### config.mk
export PLATFORM = ihp-sg13g2
export DESIGN_NAME = video_timing_aligner_flat
export DESIGN_NICKNAME = d
export VERILOG_FILES = /design/src/rtl/video_timing_aligner_if.sv /design/src/rtl/video_timing_aligner.sv /design/src/flat_wrapper.sv
export SDC_FILE = /design/constraint.sdc
export NUM_CORES = 1
export LEC_CHECK = 0
export ABC_AREA = 1
export BUFFER_PORTS_ARGS = -buffer_cell sg13g2_buf_2
export CORE_ASPECT_RATIO = 0.6
export CORE_UTILIZATION = 29
export DETAILED_ROUTE_END_ITERATION = 16
export SETUP_SLACK_MARGIN = 0.5
export SLEW_MARGIN = 25
export SYNTH_ARGS = -nofsm -noshare
export SYNTH_HDL_FRONTEND = slang
export SYNTH_SLANG_ARGS = --single-unit
### constraint.sdc
create_clock -name clock_video -period 1.45 [get_ports clock_video]
set_input_delay 0.29 -clock clock_video [delete_from_list [all_inputs] [get_ports clock_video]]
set_output_delay 0.29 -clock clock_video [all_outputs]
set_load 0.1 [all_outputs]
### src/rtl/video_timing_aligner_if.sv
// Upstream pixel stream: RGB888 payload with frame-start marker and valid/ready handshake.
interface video_timing_aligner_if;
  localparam int unsigned PIX_W = 24;

  logic [PIX_W-1:0] pixel_data;
  logic             pixel_first;
  logic             pixel_valid;
  logic             pixel_ready;

  // Upstream line buffer drives the payload.
  modport master (
    output pixel_data,
    output pixel_first,
    output pixel_valid,
    input  pixel_ready
  );

  // Timing aligner consumes the payload.
  modport slave (
    input  pixel_data,
    input  pixel_first,
    input  pixel_valid,
    output pixel_ready
  );
endinterface

### src/rtl/video_timing_aligner.sv
// Raster timing generator that locks an upstream pixel stream to raster (0,0),
// blanks on underflow/misalignment and resynchronises on the next frame start.
module video_timing_aligner #(
  parameter int unsigned H_ACTIVE         = 1280,
  parameter int unsigned H_FP             = 110,
  parameter int unsigned H_SYNC           = 40,
  parameter int unsigned H_BP             = 220,
  parameter int unsigned V_ACTIVE         = 720,
  parameter int unsigned V_FP             = 5,
  parameter int unsigned V_SYNC           = 5,
  parameter int unsigned V_BP             = 20,
  parameter bit          SYNC_ACTIVE_HIGH = 1'b1,
  parameter int unsigned CW               = 12,
  // Width of the internal event counter; it saturates at all-ones of this width.
  parameter int unsigned UF_CW            = 16
) (
  input  logic                         clock_video,
  input  logic                         reset_n,
  video_timing_aligner_if.slave        pix,
  output logic [23:0]                  video_data,
  output logic                         video_hsync,
  output logic                         video_vsync,
  output logic                         video_de,
  output logic                         data_in_sync,
  output logic [15:0]                  underflow_count
);

  localparam int unsigned PIX_W = 24;
  localparam int unsigned HT    = H_ACTIVE + H_FP + H_SYNC + H_BP;
  localparam int unsigned VT    = V_ACTIVE + V_FP + V_SYNC + V_BP;

  localparam logic [CW-1:0] H_LAST = CW'(HT - 1);
  localparam logic [CW-1:0] V_LAST = CW'(VT - 1);
  localparam logic [CW-1:0] H_ACT  = CW'(H_ACTIVE);
  localparam logic [CW-1:0] V_ACT  = CW'(V_ACTIVE);
  localparam logic [CW-1:0] HS_BEG = CW'(H_ACTIVE + H_FP);
  localparam logic [CW-1:0] HS_END = CW'(H_ACTIVE + H_FP + H_SYNC);
  localparam logic [CW-1:0] VS_BEG = CW'(V_ACTIVE + V_FP);
  localparam logic [CW-1:0] VS_END = CW'(V_ACTIVE + V_FP + V_SYNC);

  localparam logic [UF_CW-1:0] UF_MAX = '1;

  typedef enum logic [1:0] {
    ST_DRAIN      = 2'd0,
    ST_WAIT_FRAME = 2'd1,
    ST_SYNCED     = 2'd2
  } state_e;

  // Registered state
  state_e             state_q,      state_d;
  logic [CW-1:0]      h_q,          h_d;
  logic [CW-1:0]      v_q,          v_d;
  logic [PIX_W-1:0]   video_data_q, video_data_d;
  logic               hsync_q,      hsync_d;
  logic               vsync_q,      vsync_d;
  logic               de_q,         de_d;
  logic               sync_q,       sync_d;
  logic [UF_CW-1:0]   uf_count_q,   uf_count_d;

  // Combinational helpers
  logic               active_c;
  logic               origin_c;
  logic               ready_c;
  logic               uf_event_c;
  logic               first_valid_c;

  // Raster position decode for the cycle currently held in the counters.
  always_comb begin
    active_c      = (h_q < H_ACT) && (v_q < V_ACT);
    origin_c      = (h_q == '0) && (v_q == '0);
    first_valid_c = pix.pixel_valid && pix.pixel_first;
  end

  // Raster counters: h wraps at HT-1, v advances on h wrap and wraps at VT-1.
  always_comb begin
    h_d = h_q + CW'(1);
    v_d = v_q;
    if (h_q == H_LAST) begin
      h_d = '0;
      v_d = (v_q == V_LAST) ? '0 : v_q + CW'(1);
    end
  end

  // Upstream ready: drain everything but a frame start, wait for (0,0), or take active pixels.
  always_comb begin
    ready_c = 1'b0;
    case (state_q)
      ST_DRAIN:      ready_c = !first_valid_c;
      ST_WAIT_FRAME: ready_c = origin_c;
      ST_SYNCED:     ready_c = active_c && !(first_valid_c && !origin_c);
      default:       ready_c = 1'b0;
    endcase
    if (!reset_n) begin
      ready_c = 1'b0;
    end
  end

  assign pix.pixel_ready = ready_c;

  // Lock state machine plus pixel/data-enable selection for the next output cycle.
  // video_de is asserted only for active slots that belong to a locked frame, so the
  // pin mux never sees a data-enable while the stream is being drained or awaited.
  always_comb begin
    state_d      = state_q;
    video_data_d = '0;
    de_d         = 1'b0;
    uf_event_c   = 1'b0;
    case (state_q)
      ST_DRAIN: begin
        if (first_valid_c) begin
          state_d = ST_WAIT_FRAME;
        end
      end
      ST_WAIT_FRAME: begin
        if (origin_c && pix.pixel_valid) begin
          state_d      = ST_SYNCED;
          de_d         = 1'b1;
          video_data_d = pix.pixel_data;
        end
      end
      ST_SYNCED: begin
        if (active_c) begin
          de_d = 1'b1;
          if (!pix.pixel_valid) begin
            uf_event_c = 1'b1;
            state_d    = ST_DRAIN;
          end else if (pix.pixel_first && !origin_c) begin
            // Early frame start: leave it pending for the next (0,0).
            uf_event_c = 1'b1;
            state_d    = ST_WAIT_FRAME;
          end else begin
            video_data_d = pix.pixel_data;
            if (origin_c && !pix.pixel_first) begin
              // Frame boundary missing its start marker: show it, then realign.
              uf_event_c = 1'b1;
              state_d    = ST_DRAIN;
            end
          end
        end
      end
      default: begin
        state_d = ST_DRAIN;
      end
    endcase
  end

  // Sync pulses, lock indication and saturating event counter.
  always_comb begin
    hsync_d    = ((h_q >= HS_BEG) && (h_q < HS_END)) ? SYNC_ACTIVE_HIGH : !SYNC_ACTIVE_HIGH;
    vsync_d    = ((v_q >= VS_BEG) && (v_q < VS_END)) ? SYNC_ACTIVE_HIGH : !SYNC_ACTIVE_HIGH;
    sync_d     = (state_d == ST_SYNCED);
    uf_count_d = uf_count_q;
    if (uf_event_c && (uf_count_q != UF_MAX)) begin
      uf_count_d = uf_count_q + UF_CW'(1);
    end
  end

  // State and output registers with synchronous active-low reset.
  always_ff @(posedge clock_video) begin
    if (!reset_n) begin
      state_q      <= ST_DRAIN;
      h_q          <= '0;
      v_q          <= '0;
      video_data_q <= '0;
      hsync_q      <= !SYNC_ACTIVE_HIGH;
      vsync_q      <= !SYNC_ACTIVE_HIGH;
      de_q         <= 1'b0;
      sync_q       <= 1'b0;
      uf_count_q   <= '0;
    end else begin
      state_q      <= state_d;
      h_q          <= h_d;
      v_q          <= v_d;
      video_data_q <= video_data_d;
      hsync_q      <= hsync_d;
      vsync_q      <= vsync_d;
      de_q         <= de_d;
      sync_q       <= sync_d;
      uf_count_q   <= uf_count_d;
    end
  end

  assign video_data      = video_data_q;
  assign video_hsync     = hsync_q;
  assign video_vsync     = vsync_q;
  assign video_de        = de_q;
  assign data_in_sync    = sync_q;
  assign underflow_count = 16'(uf_count_q);

endmodule
### src/flat_wrapper.sv
// flat-port wrapper written by rule: the top's interface ports become plain ports
module video_timing_aligner_flat 
#(
  parameter int unsigned H_ACTIVE         = 1280,
  parameter int unsigned H_FP             = 110,
  parameter int unsigned H_SYNC           = 40,
  parameter int unsigned H_BP             = 220,
  parameter int unsigned V_ACTIVE         = 720,
  parameter int unsigned V_FP             = 5,
  parameter int unsigned V_SYNC           = 5,
  parameter int unsigned V_BP             = 20,
  parameter bit          SYNC_ACTIVE_HIGH = 1'b1,
  parameter int unsigned CW               = 12,
                                                                                 
  parameter int unsigned UF_CW            = 16
)
  (clock_video, reset_n, video_data, video_hsync, video_vsync, video_de, data_in_sync, underflow_count, pix_pixel_data, pix_pixel_first, pix_pixel_valid, pix_pixel_ready);
  video_timing_aligner_if pix_i ();
  input  logic clock_video;
  input  logic reset_n;
  output logic [23:0] video_data;
  output logic video_hsync;
  output logic video_vsync;
  output logic video_de;
  output logic data_in_sync;
  output logic [15:0] underflow_count;
  input wire logic [$bits(pix_i.pixel_data)-1:0] pix_pixel_data;
  input wire logic [$bits(pix_i.pixel_first)-1:0] pix_pixel_first;
  input wire logic [$bits(pix_i.pixel_valid)-1:0] pix_pixel_valid;
  output wire logic [$bits(pix_i.pixel_ready)-1:0] pix_pixel_ready;
  assign pix_i.pixel_data = pix_pixel_data;
  assign pix_i.pixel_first = pix_pixel_first;
  assign pix_i.pixel_valid = pix_pixel_valid;
  assign pix_pixel_ready = pix_i.pixel_ready;
  video_timing_aligner #(.H_ACTIVE(H_ACTIVE), .H_FP(H_FP), .H_SYNC(H_SYNC), .H_BP(H_BP), .V_ACTIVE(V_ACTIVE), .V_FP(V_FP), .V_SYNC(V_SYNC), .V_BP(V_BP), .SYNC_ACTIVE_HIGH(SYNC_ACTIVE_HIGH), .CW(CW), .UF_CW(UF_CW)) u_core (.clock_video(clock_video), .reset_n(reset_n), .pix(pix_i), .video_data(video_data), .video_hsync(video_hsync), .video_vsync(video_vsync), .video_de(video_de), .data_in_sync(data_in_sync), .underflow_count(underflow_count));
endmodule
==> metrics.yaml, run 1 <==
clock_network:
  htree_levels: 4
  clk_pin_slew_worst_paths_ps: 30
  cts_root_buffer: "buf_8"
  clockBufferDepth: 2
  cts_buffers: 17
  cts_tree: "done"
  clk_latency_ps: 300
  cts_sinks: 69
  holdBufCountCts: 0
synthesis:
  synth_flop_cell: "dfrbpq_1"
  synth.avg_cell_area_um2: 15.52
  ys_warn_count: 1
  seq_area_frac_synth: 0.5499
  ys_types: 29
  netlist_instances: 396
  synth_area_um2: 6147
  synth.most_common_cell: "inv_1"
  synthTopCellsByArea: "dfrbpq_1, nor3_1, inv_1"
  synth.top_cell.area_share: 0.5499
  synth_commonest_cells: "inv_1, dfrbpq_1, nor2_1, nor3_1, nand2_1"
  synth-seq-cells: 69
  synth_top_area_cell: "dfrbpq_1"
sta:
  drv_fanout: 1
  setup_viol: 43
  period_share: 1.218
  fin_ws_ps: -315.9
  slew_headroom: 0.8960
  period_needed_ps: 1766
  slew_viol_final: 0
  worst_pin_slew_ps: 260.8
  rsz0062_at_grt: "yes"
  final_hold_viol_count: 0
  timing.fmax_mhz: 566.3
  finClkSkew_ps: 7.736
  timing.hold.ws_ps: 152.1
floorplan:
  die_area_um2: 32950
  ios: 73
  std_cell_rows: 29
  die_h_um: 147.8
  core_um2: 20570
  start_util: 0.2988
  die_w_um: 223.0
  taps: 0
routing:
  via_per_inst: 4.917
  finalWirelength_um: 15420
  route.metal4.wl_um: 200
  drc: 0
  routedLengthmetal2_um: 8381
  drt_pass1_iterations: 4
  drtIter0Drc: 208
  vias: 3388
  postRouteAntennaNets: 0
  metal3_length_um: 6840
  avgRoutedWirePerCell_um: 22.38
cells_and_area:
  nets: 704
  finalNonFillerCells: 689
  syn_to_final_growth_pct: 75.09
  drive_gt1_frac: 0.4601
  regArea_um2: 3451
  multi_input_area_um2: 2845
  diodes: 0
  num-fill-cells: 1134
power_and_ir_drop:
  swShare: 0.1706
  cellLeakagePower_nw: 713.5
  power.internal_mw: 4.430
  powerDensity_nw_per_um2: 496.3
  seqPwrFrac: 0.490
  p_sw_uw: 911.4
  p_total_mw: 5.342
  max-vdd-ir-drop_v: 0.007337
  power_frac_comb: 0.056
  power_frac_clock: 0.454
placed_design:
  port_buffers: 72
  gp_congestion: 0.4659
  pre_cts_ws_ps: -94.23
  dpl.cell_count: 581
  place_hpwl_um: 10360
critical_path:
  cp.required_ps: 1160
  end_kind: "output port"
  cp.arrival_ps: 1480
  cp_max_fo: 3
  r2r_slack_ps: -220
  critical_path_class: "flip-flop to output port"
  startpoint_type: "flip-flop"
min_path:
  worst_hold_path_type: "input pin to flip-flop"
global_routing:
  grt_pass1_wl_um: 23200
  grt_max_degree: 17
  first_global_vias: 3554
  grt_overflow: 0
  antenna_found_initial: 0
  grt_usage: 0.06232
run_status:
  status: "finished with violations"
  failed_checks: "fanout limit, setup timing"
flow_run:
  maxCapViolCount: 0
[per-layer routing]
metal / vias up / GRT usage / part of all wire
Metal5: - / 0 / 0
Metal3: 43 / 0.1016 / 0.44
Metal1: 1840 / - / -
Metal2: 1505 / 0.1525 / 0.54
Metal4: 0 / 0.0001337 / 0.013
[flip-flops by register name, indices dropped and copies added (netlist names)]
register and count:
u_core.h_q 12, u_core.underflow_count 16, u_core.v_q 12, u_core.video_de 1, u_core.video_vsync 1, u_core.data_in_sync 1
u_core.video_hsync 1, u_core.state_q 1, u_core.video_data 24
[worst max-delay path, stage by stage (launching register included)]
cell and delay (ps):
dfrbpq_2 180, nor2_2 70, buf_2 90, nand3_1 100, nor3_2 150, nand2b_1 150, buf_1 100, a21o_1 110
a21oi_2 110, buf_16 120
[power groups by stage]
| stage | clock network [mW] | registers (mW) | logic [mW] |
|---|---|---|---|
| after floorplan | 0 | 2.66 | 0.119 |
| after CTS | 2.46 | 2.61 | 0.269 |
| final | 2.42 | 2.62 | 0.301 |
| after detailed placement | 0 | 2.63 | 0.219 |
| after global placement | 0 | 2.63 | 0.215 |
| after global routing | 2.56 | 2.62 | 0.325 |
[through the flow]
step,cell area (um2),util,TNS [ps]
global placement,8027,0.3902,-1306
CTS,10220,0.4968,-2745
floorplan,7063,-,-3227
finish,10760,0.5232,-6944
global route,10760,0.5232,-13900
detailed placement,8027,0.3902,-1870
[cells by family after synthesis]
group | after synthesis | synth area share
AOI/OAI and AO/OA | 42 | 0.06965
xor gates and xnor gates | 10 | 0.02361
buffers and inverters | 79 | 0.07792
DFF | 69 | 0.5499
other | 1 | 0.001181
and+or+nand+nor | 195 | 0.2777
[layout make-up]
cell class,count,area share
tie cells,69,0.04653
multi-input cells,247,0.2643
inverters,70,0.04046
clock inverters,11,0.005563
clock buffers,21,0.07232
flip-flops and latches,69,0.3206
repair buffers,202,0.2502
[cells in the final DEF (no fill, tap or decap), types with 14 or more instances in the layout]
| master | synthesis | routed |
|---|---|---|
| buf_1 | 5 | 89 |
| tiehi | 1 | 69 |
| inv_1 | 70 | 63 |
| buf_2 | 1 | 56 |
| buf_8 | 1 | 49 |
| nor3_2 | 4 | 45 |
| dfrbpq_2 | 0 | 39 |
| nand2_2 | 10 | 30 |
| nor2_2 | 4 | 30 |
| dfrbpq_1 | 69 | 30 |
| buf_16 | 0 | 24 |
| nand3_1 | 23 | 23 |
| nor2_1 | 48 | 22 |
| a21oi_2 | 7 | 15 |
| nand2_1 | 34 | 14 |
[final timing paths]
path | from | to | depth (start not counted)
min | pix_pixel_data[22] | u_core.video_data[22] | 3
min reg2reg | u_core.h_q[0] | u_core.h_q[0] | 1
max | u_core.v_q[10] | pix_pixel_ready | 9
max reg2reg | u_core.v_q[10] | u_core.data_in_sync | 18
[repair_timing]
action | CTS | global route
setup endpoints to repair | 112 | 100
setup buffers | 54 | 22
resized for setup | 164 | 67
pin swaps | 34 | 24
Power figures use the tool's default switching activity.
==> run 2, diff against run 1 <==
- ABC_AREA: 1 -> 0
==> run 2 against run 1 <==
  * Die area grew 4.3%
  * The flow still finishes with violations (fanout limit, setup timing)
  * Via count decreased by 2.8%
  * Global-route usage fell by 0.71 points
  * Critical path type unchanged
  * Largest power group unchanged
  * Clock-buffer cell count did not move
  * Combinational power is 6.6% higher
  * Utilization is 4.9 points lower
  * Worst hold slack gained 9.0 ps
  * Clock skew is 1.7 ps higher
  * Maximum frequency rose by 4.3%
==> metrics.yaml, run 2 <==
sta:
  period_needed_ps: 1693
  period_share: 1.167
  timing.fmax_mhz: 590.8
  drv_fanout: 1
  setup_viol: 23
  fin_tns_setup_ps: -539.8
  finClkSkew_ps: 9.484
  slew_viol_final: 0
  worst_pin_slew_ps: 219.9
  final_hold_viol_count: 0
  fin_ws_ps: -242.6
  slew_headroom: 0.9123
  rsz0062_at_grt: "yes"
floorplan:
  core_um2: 21830
  die_h_um: 150.8
  die_area_um2: 34380
  ios: 73
  die_w_um: 228.0
  taps: 0
  std_cell_rows: 30
  start_util: 0.2969
power_and_ir_drop:
  powerDensity_nw_per_um2: 517.1
  max-vdd-ir-drop_v: 0.01432
  p_total_mw: 5.348
  cellLeakagePower_nw: 824.1
cells_and_area:
  final_common_cell: "tiehi"
  nets: 613
  utilization: 0.4738
  final_cell_mix: "tiehi, buf_1, buf_2"
  drive_gt1_frac: 0.3227
  finalNonFillerCells: 598
  syn_to_final_growth_pct: 59.57
  largest_reg_flops: 24
  diodes: 0
placed_design:
  place_hpwl_um: 10320
  dpl.cell_count: 534
  gp_congestion: 0.4397
  port_buffers: 72
global_routing:
  first_global_vias: 3377
  grt_pass1_wl_um: 21770
  grt_usage: 0.05518
  grt_overflow: 0
  antenna_found_initial: 0
  grt_max_degree: 17
clock_network:
  cts_sinks: 69
  cts_tree: "done"
  htree_levels: 4
  clk_latency_ps: 300
  cts_root_buffer: "buf_8"
  cts_buffers: 17
  clockBufferDepth: 2
  clk_pin_slew_worst_paths_ps: 30
  holdBufCountCts: 0
synthesis:
  ys_types: 33
  synth_area_um2: 6481
  netlist_instances: 359
  synth_flop_cell: "dfrbpq_1"
  synth_commonest_cells: "dfrbpq_1, nor2_1, and4_1"
  seq_area_frac_synth: 0.5216
  synth-seq-cells: 69
  synth_top_area_cell: "dfrbpq_1"
  synth.most_common_cell: "dfrbpq_1"
  synthTopCellsByArea: "dfrbpq_1, and4_1, nor2_1"
  synth.top_cell.area_share: 0.5216
  synth.avg_cell_area_um2: 18.05
  ys_warn_count: 1
min_path:
  worst_hold_path_type: "input pin to flip-flop"
  hp-start: "pix_pixel_data[0]"
routing:
  drt_pass1_iterations: 4
  routedLengthmetal2_um: 7789
  postRouteAntennaNets: 0
  finalWirelength_um: 14500
  drc: 0
  metal3_length_um: 6386
  drtIter0Drc: 182
  route.metal4.wl_um: 323
  vias: 3294
  via_per_inst: 5.508
  top_layer: "Metal4"
  avgRoutedWirePerCell_um: 24.25
critical_path:
  r2r-start: "u_core.v_q[0]"
  critical_path_class: "flip-flop to output port"
  cp_max_fo: 3
  end_kind: "output port"
  startpoint_type: "flip-flop"
  cp.arrival_ps: 1400
  crit_start: "u_core.h_q[2]"
  cp.required_ps: 1160
run_status:
  failed_checks: "fanout limit, setup timing"
  status: "finished with violations"
flow_run:
  maxCapViolCount: 0
==> run 2: cell families (layout without fill, tap and decap cells) <==
family                    Yosys count  in the layout  share of synthesized area
and+or+nand+nor                   190            190                     0.3021
DFF                                69             69                     0.5216
AOI/OAI and AO/OA                  36             36                    0.05543
buffers and inverters              34            205                    0.04759
xor gates and xnor gates           16             16                    0.03583
muxes                              13             13                    0.03639
other                               1             69                   0.001120
==> run 2: stage by stage <==
step / hold WS [ps] / worst slack (ps) / area (um2)
floorplan: 268.7 / 9.136 / 7060
global placement: 286.9 / 55.55 / 7971
detailed placement: 301.3 / 4.420 / 7971
CTS: 136.6 / -245.0 / 9484
global route: 131.1 / -351.8 / 10340
finish: 161.1 / -242.6 / 10340
==> run 2: worst max-delay path, cell delays in order, from the launching register on <==
cell and delay [ps]:
dfrbpq_2 180, nor4_2 180, and4_2 240, nand3_1 110, a21o_1 140, a21oi_2 130
buf_16 130
==> run 2: metal layers <==
layer,vias up,global-route usage
Metal3,66,0.09404
Metal1,1741,-
Metal5,-,0
Metal2,1487,0.1308
Metal4,0,0
==> run 2: repair_timing <==
item | in CTS | in global routing
endpoints found under the setup margin | 112 | 105
pin swaps | 31 | 49
setup buffers | 9 | 23
resized for setup | 83 | 79
==> run 2: worst paths after layout <==
check                                                  to  slack (ps)  cells past startpoint
worst max-delay path                      pix_pixel_ready        -240                      6
worst min-delay path                 u_core.video_data[0]         160                      2
worst max register to register  u_core.underflow_count[1]         -50                      7
worst min register to register         u_core.video_hsync         300                      1
==> run 2: layout make-up <==
type | count | area, um2
Fill cell | 1218 | 11490
Sequential cell | 69 | 3442
Multi-Input combinational cell | 255 | 2896
Timing Repair Buffer | 159 | 2587
Clock buffer | 21 | 778.4
Tie cell | 69 | 500.8
Inverter | 14 | 78.02
Clock inverter | 11 | 59.88
==> run 2: power breakdown <==
part	total, mW	internal, mW	switching, mW
clock network	2.41	1.70	0.706
logic	0.321	0.144	0.176
registers	2.62	2.61	0.0116
==> run 3, diff against run 2 <==
--- a/config.mk
+++ b/config.mk
@@ -11,5 +11,4 @@
 export CORE_UTILIZATION = 29
 export DETAILED_ROUTE_END_ITERATION = 16
-export SETUP_SLACK_MARGIN = 0.5
 export SLEW_MARGIN = 25
 export SYNTH_ARGS = -nofsm -noshare
==> constraint.sdc (replaced) <==
create_clock -name clock_video -period 1.45 [get_ports clock_video]
set_input_delay 0.2175 -clock clock_video [delete_from_list [all_inputs] [get_ports clock_video]]
set_output_delay 0.2175 -clock clock_video [all_outputs]
set_load 0.1 [all_outputs]
==> run 3 against run 2 <==
  * Clock skew about the same
  * Cell area fell by 12%
  * Utilization shrank 5.8 points
  * Largest power group unchanged
  * Via count decreased by 3.7%
  * Clock-buffer cell count unchanged
  * The run still ends with fanout limit, setup timing unresolved
  * Global-route usage shrank 0.072 points
  * Final cell count shrank 3.2%
==> metrics.yaml, run 3 (synthesis results as in run 2) <==
sta:
  finClkSkew_ps: 9.491
  rsz0062_at_grt: "yes"
  slew_headroom: 0.9082
  worst_pin_slew_ps: 230.2
  fin_tns_setup_ps: -3456
  slew_viol_final: 0
  fin_ws_ps: -250.8
  setup_viol: 17
  timing.fmax_mhz: 588.0
  period_needed_ps: 1701
  final_hold_viol_count: 0
  period_share: 1.173
  drv_fanout: 1
placed_design:
  pre_cts_ws_ps: -12.47
  port_buffers: 72
  place_hpwl_um: 10310
  gp_congestion: 0.4371
  place_area_um2: 7933
cells_and_area:
  final_cell_area_um2: 9083
  utilization: 0.4161
  final_common_cell: "buf_2"
  largest_reg_flops: 24
  final_cell_mix: "buf_2, tiehi, dfrbpq_1, buf_1, nor2_1"
  nets: 594
  diodes: 0
  drive_gt1_frac: 0.2556
  syn_to_final_growth_pct: 40.15
  num-fill-cells: 1334
floorplan:
  core_um2: 21830
  die_w_um: 228.0
  ios: 73
  std_cell_rows: 30
  die_h_um: 150.8
  start_util: 0.2969
  taps: 0
  die_area_um2: 34380
power_and_ir_drop:
  p_total_mw: 5.345
  max-vdd-ir-drop_v: 0.01183
  powerDensity_nw_per_um2: 588.5
  cellLeakagePower_nw: 855.4
global_routing:
  grt_usage: 0.05446
  grt_pass1_wl_um: 21370
  grt_max_degree: 17
  first_global_vias: 3307
  antenna_found_initial: 0
  grt_overflow: 0
routing:
  drtIter0Drc: 158
  drt_pass1_iterations: 4
  finalWirelength_um: 13790
  vias: 3172
  via_per_inst: 5.478
  drc: 0
  postRouteAntennaNets: 0
  avgRoutedWirePerCell_um: 23.81
clock_network:
  cts_root_buffer: "buf_8"
  htree_levels: 4
  cts_sinks: 69
  clk_latency_ps: 300
  cts_tree: "done"
  clk_pin_slew_worst_paths_ps: 30
  cts_buffers: 17
  holdBufCountCts: 0
  clockBufferDepth: 2
critical_path:
  cp_max_fo: 3
  startpoint_type: "flip-flop"
  reg2reg_to: "u_core.underflow_count[5]"
  cp.required_ps: 1230
  end_kind: "output port"
  ff2ff_path_depth: 13
  path_cells: "nor4_2, and4_2, buf_8, nand3_1, a21o_1, a21oi_2, buf_16"
  crit_family: "simple AND/OR/NAND/NOR gates"
  critPathBufInv: 2
  critPathSlowestCell: "and4_2"
  critical_path_class: "flip-flop to output port"
  slowest_delay_ps: 240
  r2r_slack_ps: -240
  cp.arrival_ps: 1480
  r2r-start: "u_core.h_q[3]"
run_status:
  failed_checks: "fanout limit, setup timing"
  status: "finished with violations"
min_path:
  worstHoldEndpoint: "u_core.video_data[13]"
  hp-start: "pix_pixel_data[13]"
  min_path_cells: 2
  worst_hold_path_type: "input pin to flip-flop"
flow_run:
  maxCapViolCount: 0
-- run 3: changes by cell type in the layout (fill, tap and decap cells not counted), sizes merged --
cell  delta
buf     -19
-- run 3: layout make-up --
| class | instances | area, um2 | area share |
|---|---|---|---|
| sequential | 69 | 3415 | 0.3759 |
| inverter | 14 | 78.02 | 0.008590 |
| clock inverter | 11 | 59.88 | 0.006592 |
| clock buffer | 21 | 778.4 | 0.08570 |
| multi-input combinational | 255 | 2805 | 0.3088 |
| tie | 69 | 500.8 | 0.05513 |
| timing repair buffer | 140 | 1446 | 0.1592 |
-- run 3: layer usage --
| metal | global-route usage | vias up | part of all wire | wire [um] |
|---|---|---|---|---|
| Metal3 | 0.08843 | 68 | 0.45 | 6249 |
| Metal1 | - | 1702 | - | - |
| Metal2 | 0.1343 | 1402 | 0.52 | 7203 |
| Metal5 | 0 | - | 0 | 0 |
| Metal4 | 0.0005294 | 0 | 0.024 | 332 |
-- run 3: worst max-delay path by stage --
| stage | depth (start not counted) | slack (ps) | startpoint | endpoint |
|---|---|---|---|---|
| after floorplan | 7 | 20 | u_core.v_q[1] | pix_pixel_ready |
| after global placement | 8 | 20 | u_core.h_q[2] | u_core.underflow_count[7] |
| after detailed placement | 6 | -10 | u_core.h_q[2] | u_core.video_data[22] |
| after CTS | 7 | -240 | u_core.h_q[3] | pix_pixel_ready |
| after global routing | 7 | -350 | u_core.h_q[3] | pix_pixel_ready |
| final | 7 | -250 | u_core.h_q[3] | pix_pixel_ready |
-- run 3: repair_timing --
action                     in CTS  in global routing
cloned                          0                  0
setup buffers                   8                 11
pin swaps                      12                  9
resized for setup               8                 25
setup endpoints to repair       6                 49
-- run 3: report_power, final --
group	total, mW	internal [mW]	switching, mW
Combinational	0.317	0.140	0.177
Sequential	2.61	2.60	0.00967
Clock	2.41	1.70	0.709
-- run 3: worst register-to-register path: stages, from the launching register on --
cell and delay, ps:
dfrbpq_2 180, nor4_2 190, and4_2 240, buf_8 90, buf_1 90, buf_8 80, buf_8 60, buf_8 60
buf_8 60, a221oi_1 90, buf_8 120, buf_16 80, nand4_1 60, mux2_1 180
-- run 3: per-stage QoR --
stage          hold slack (ps)  instances
3_3_place_gp             317.7        532
6_report                 80.80        579
3_5_place_dp             314.9        532
4_1_cts                  57.50        572
5_1_grt                  59.82        579
2_1_floorplan            294.8        427
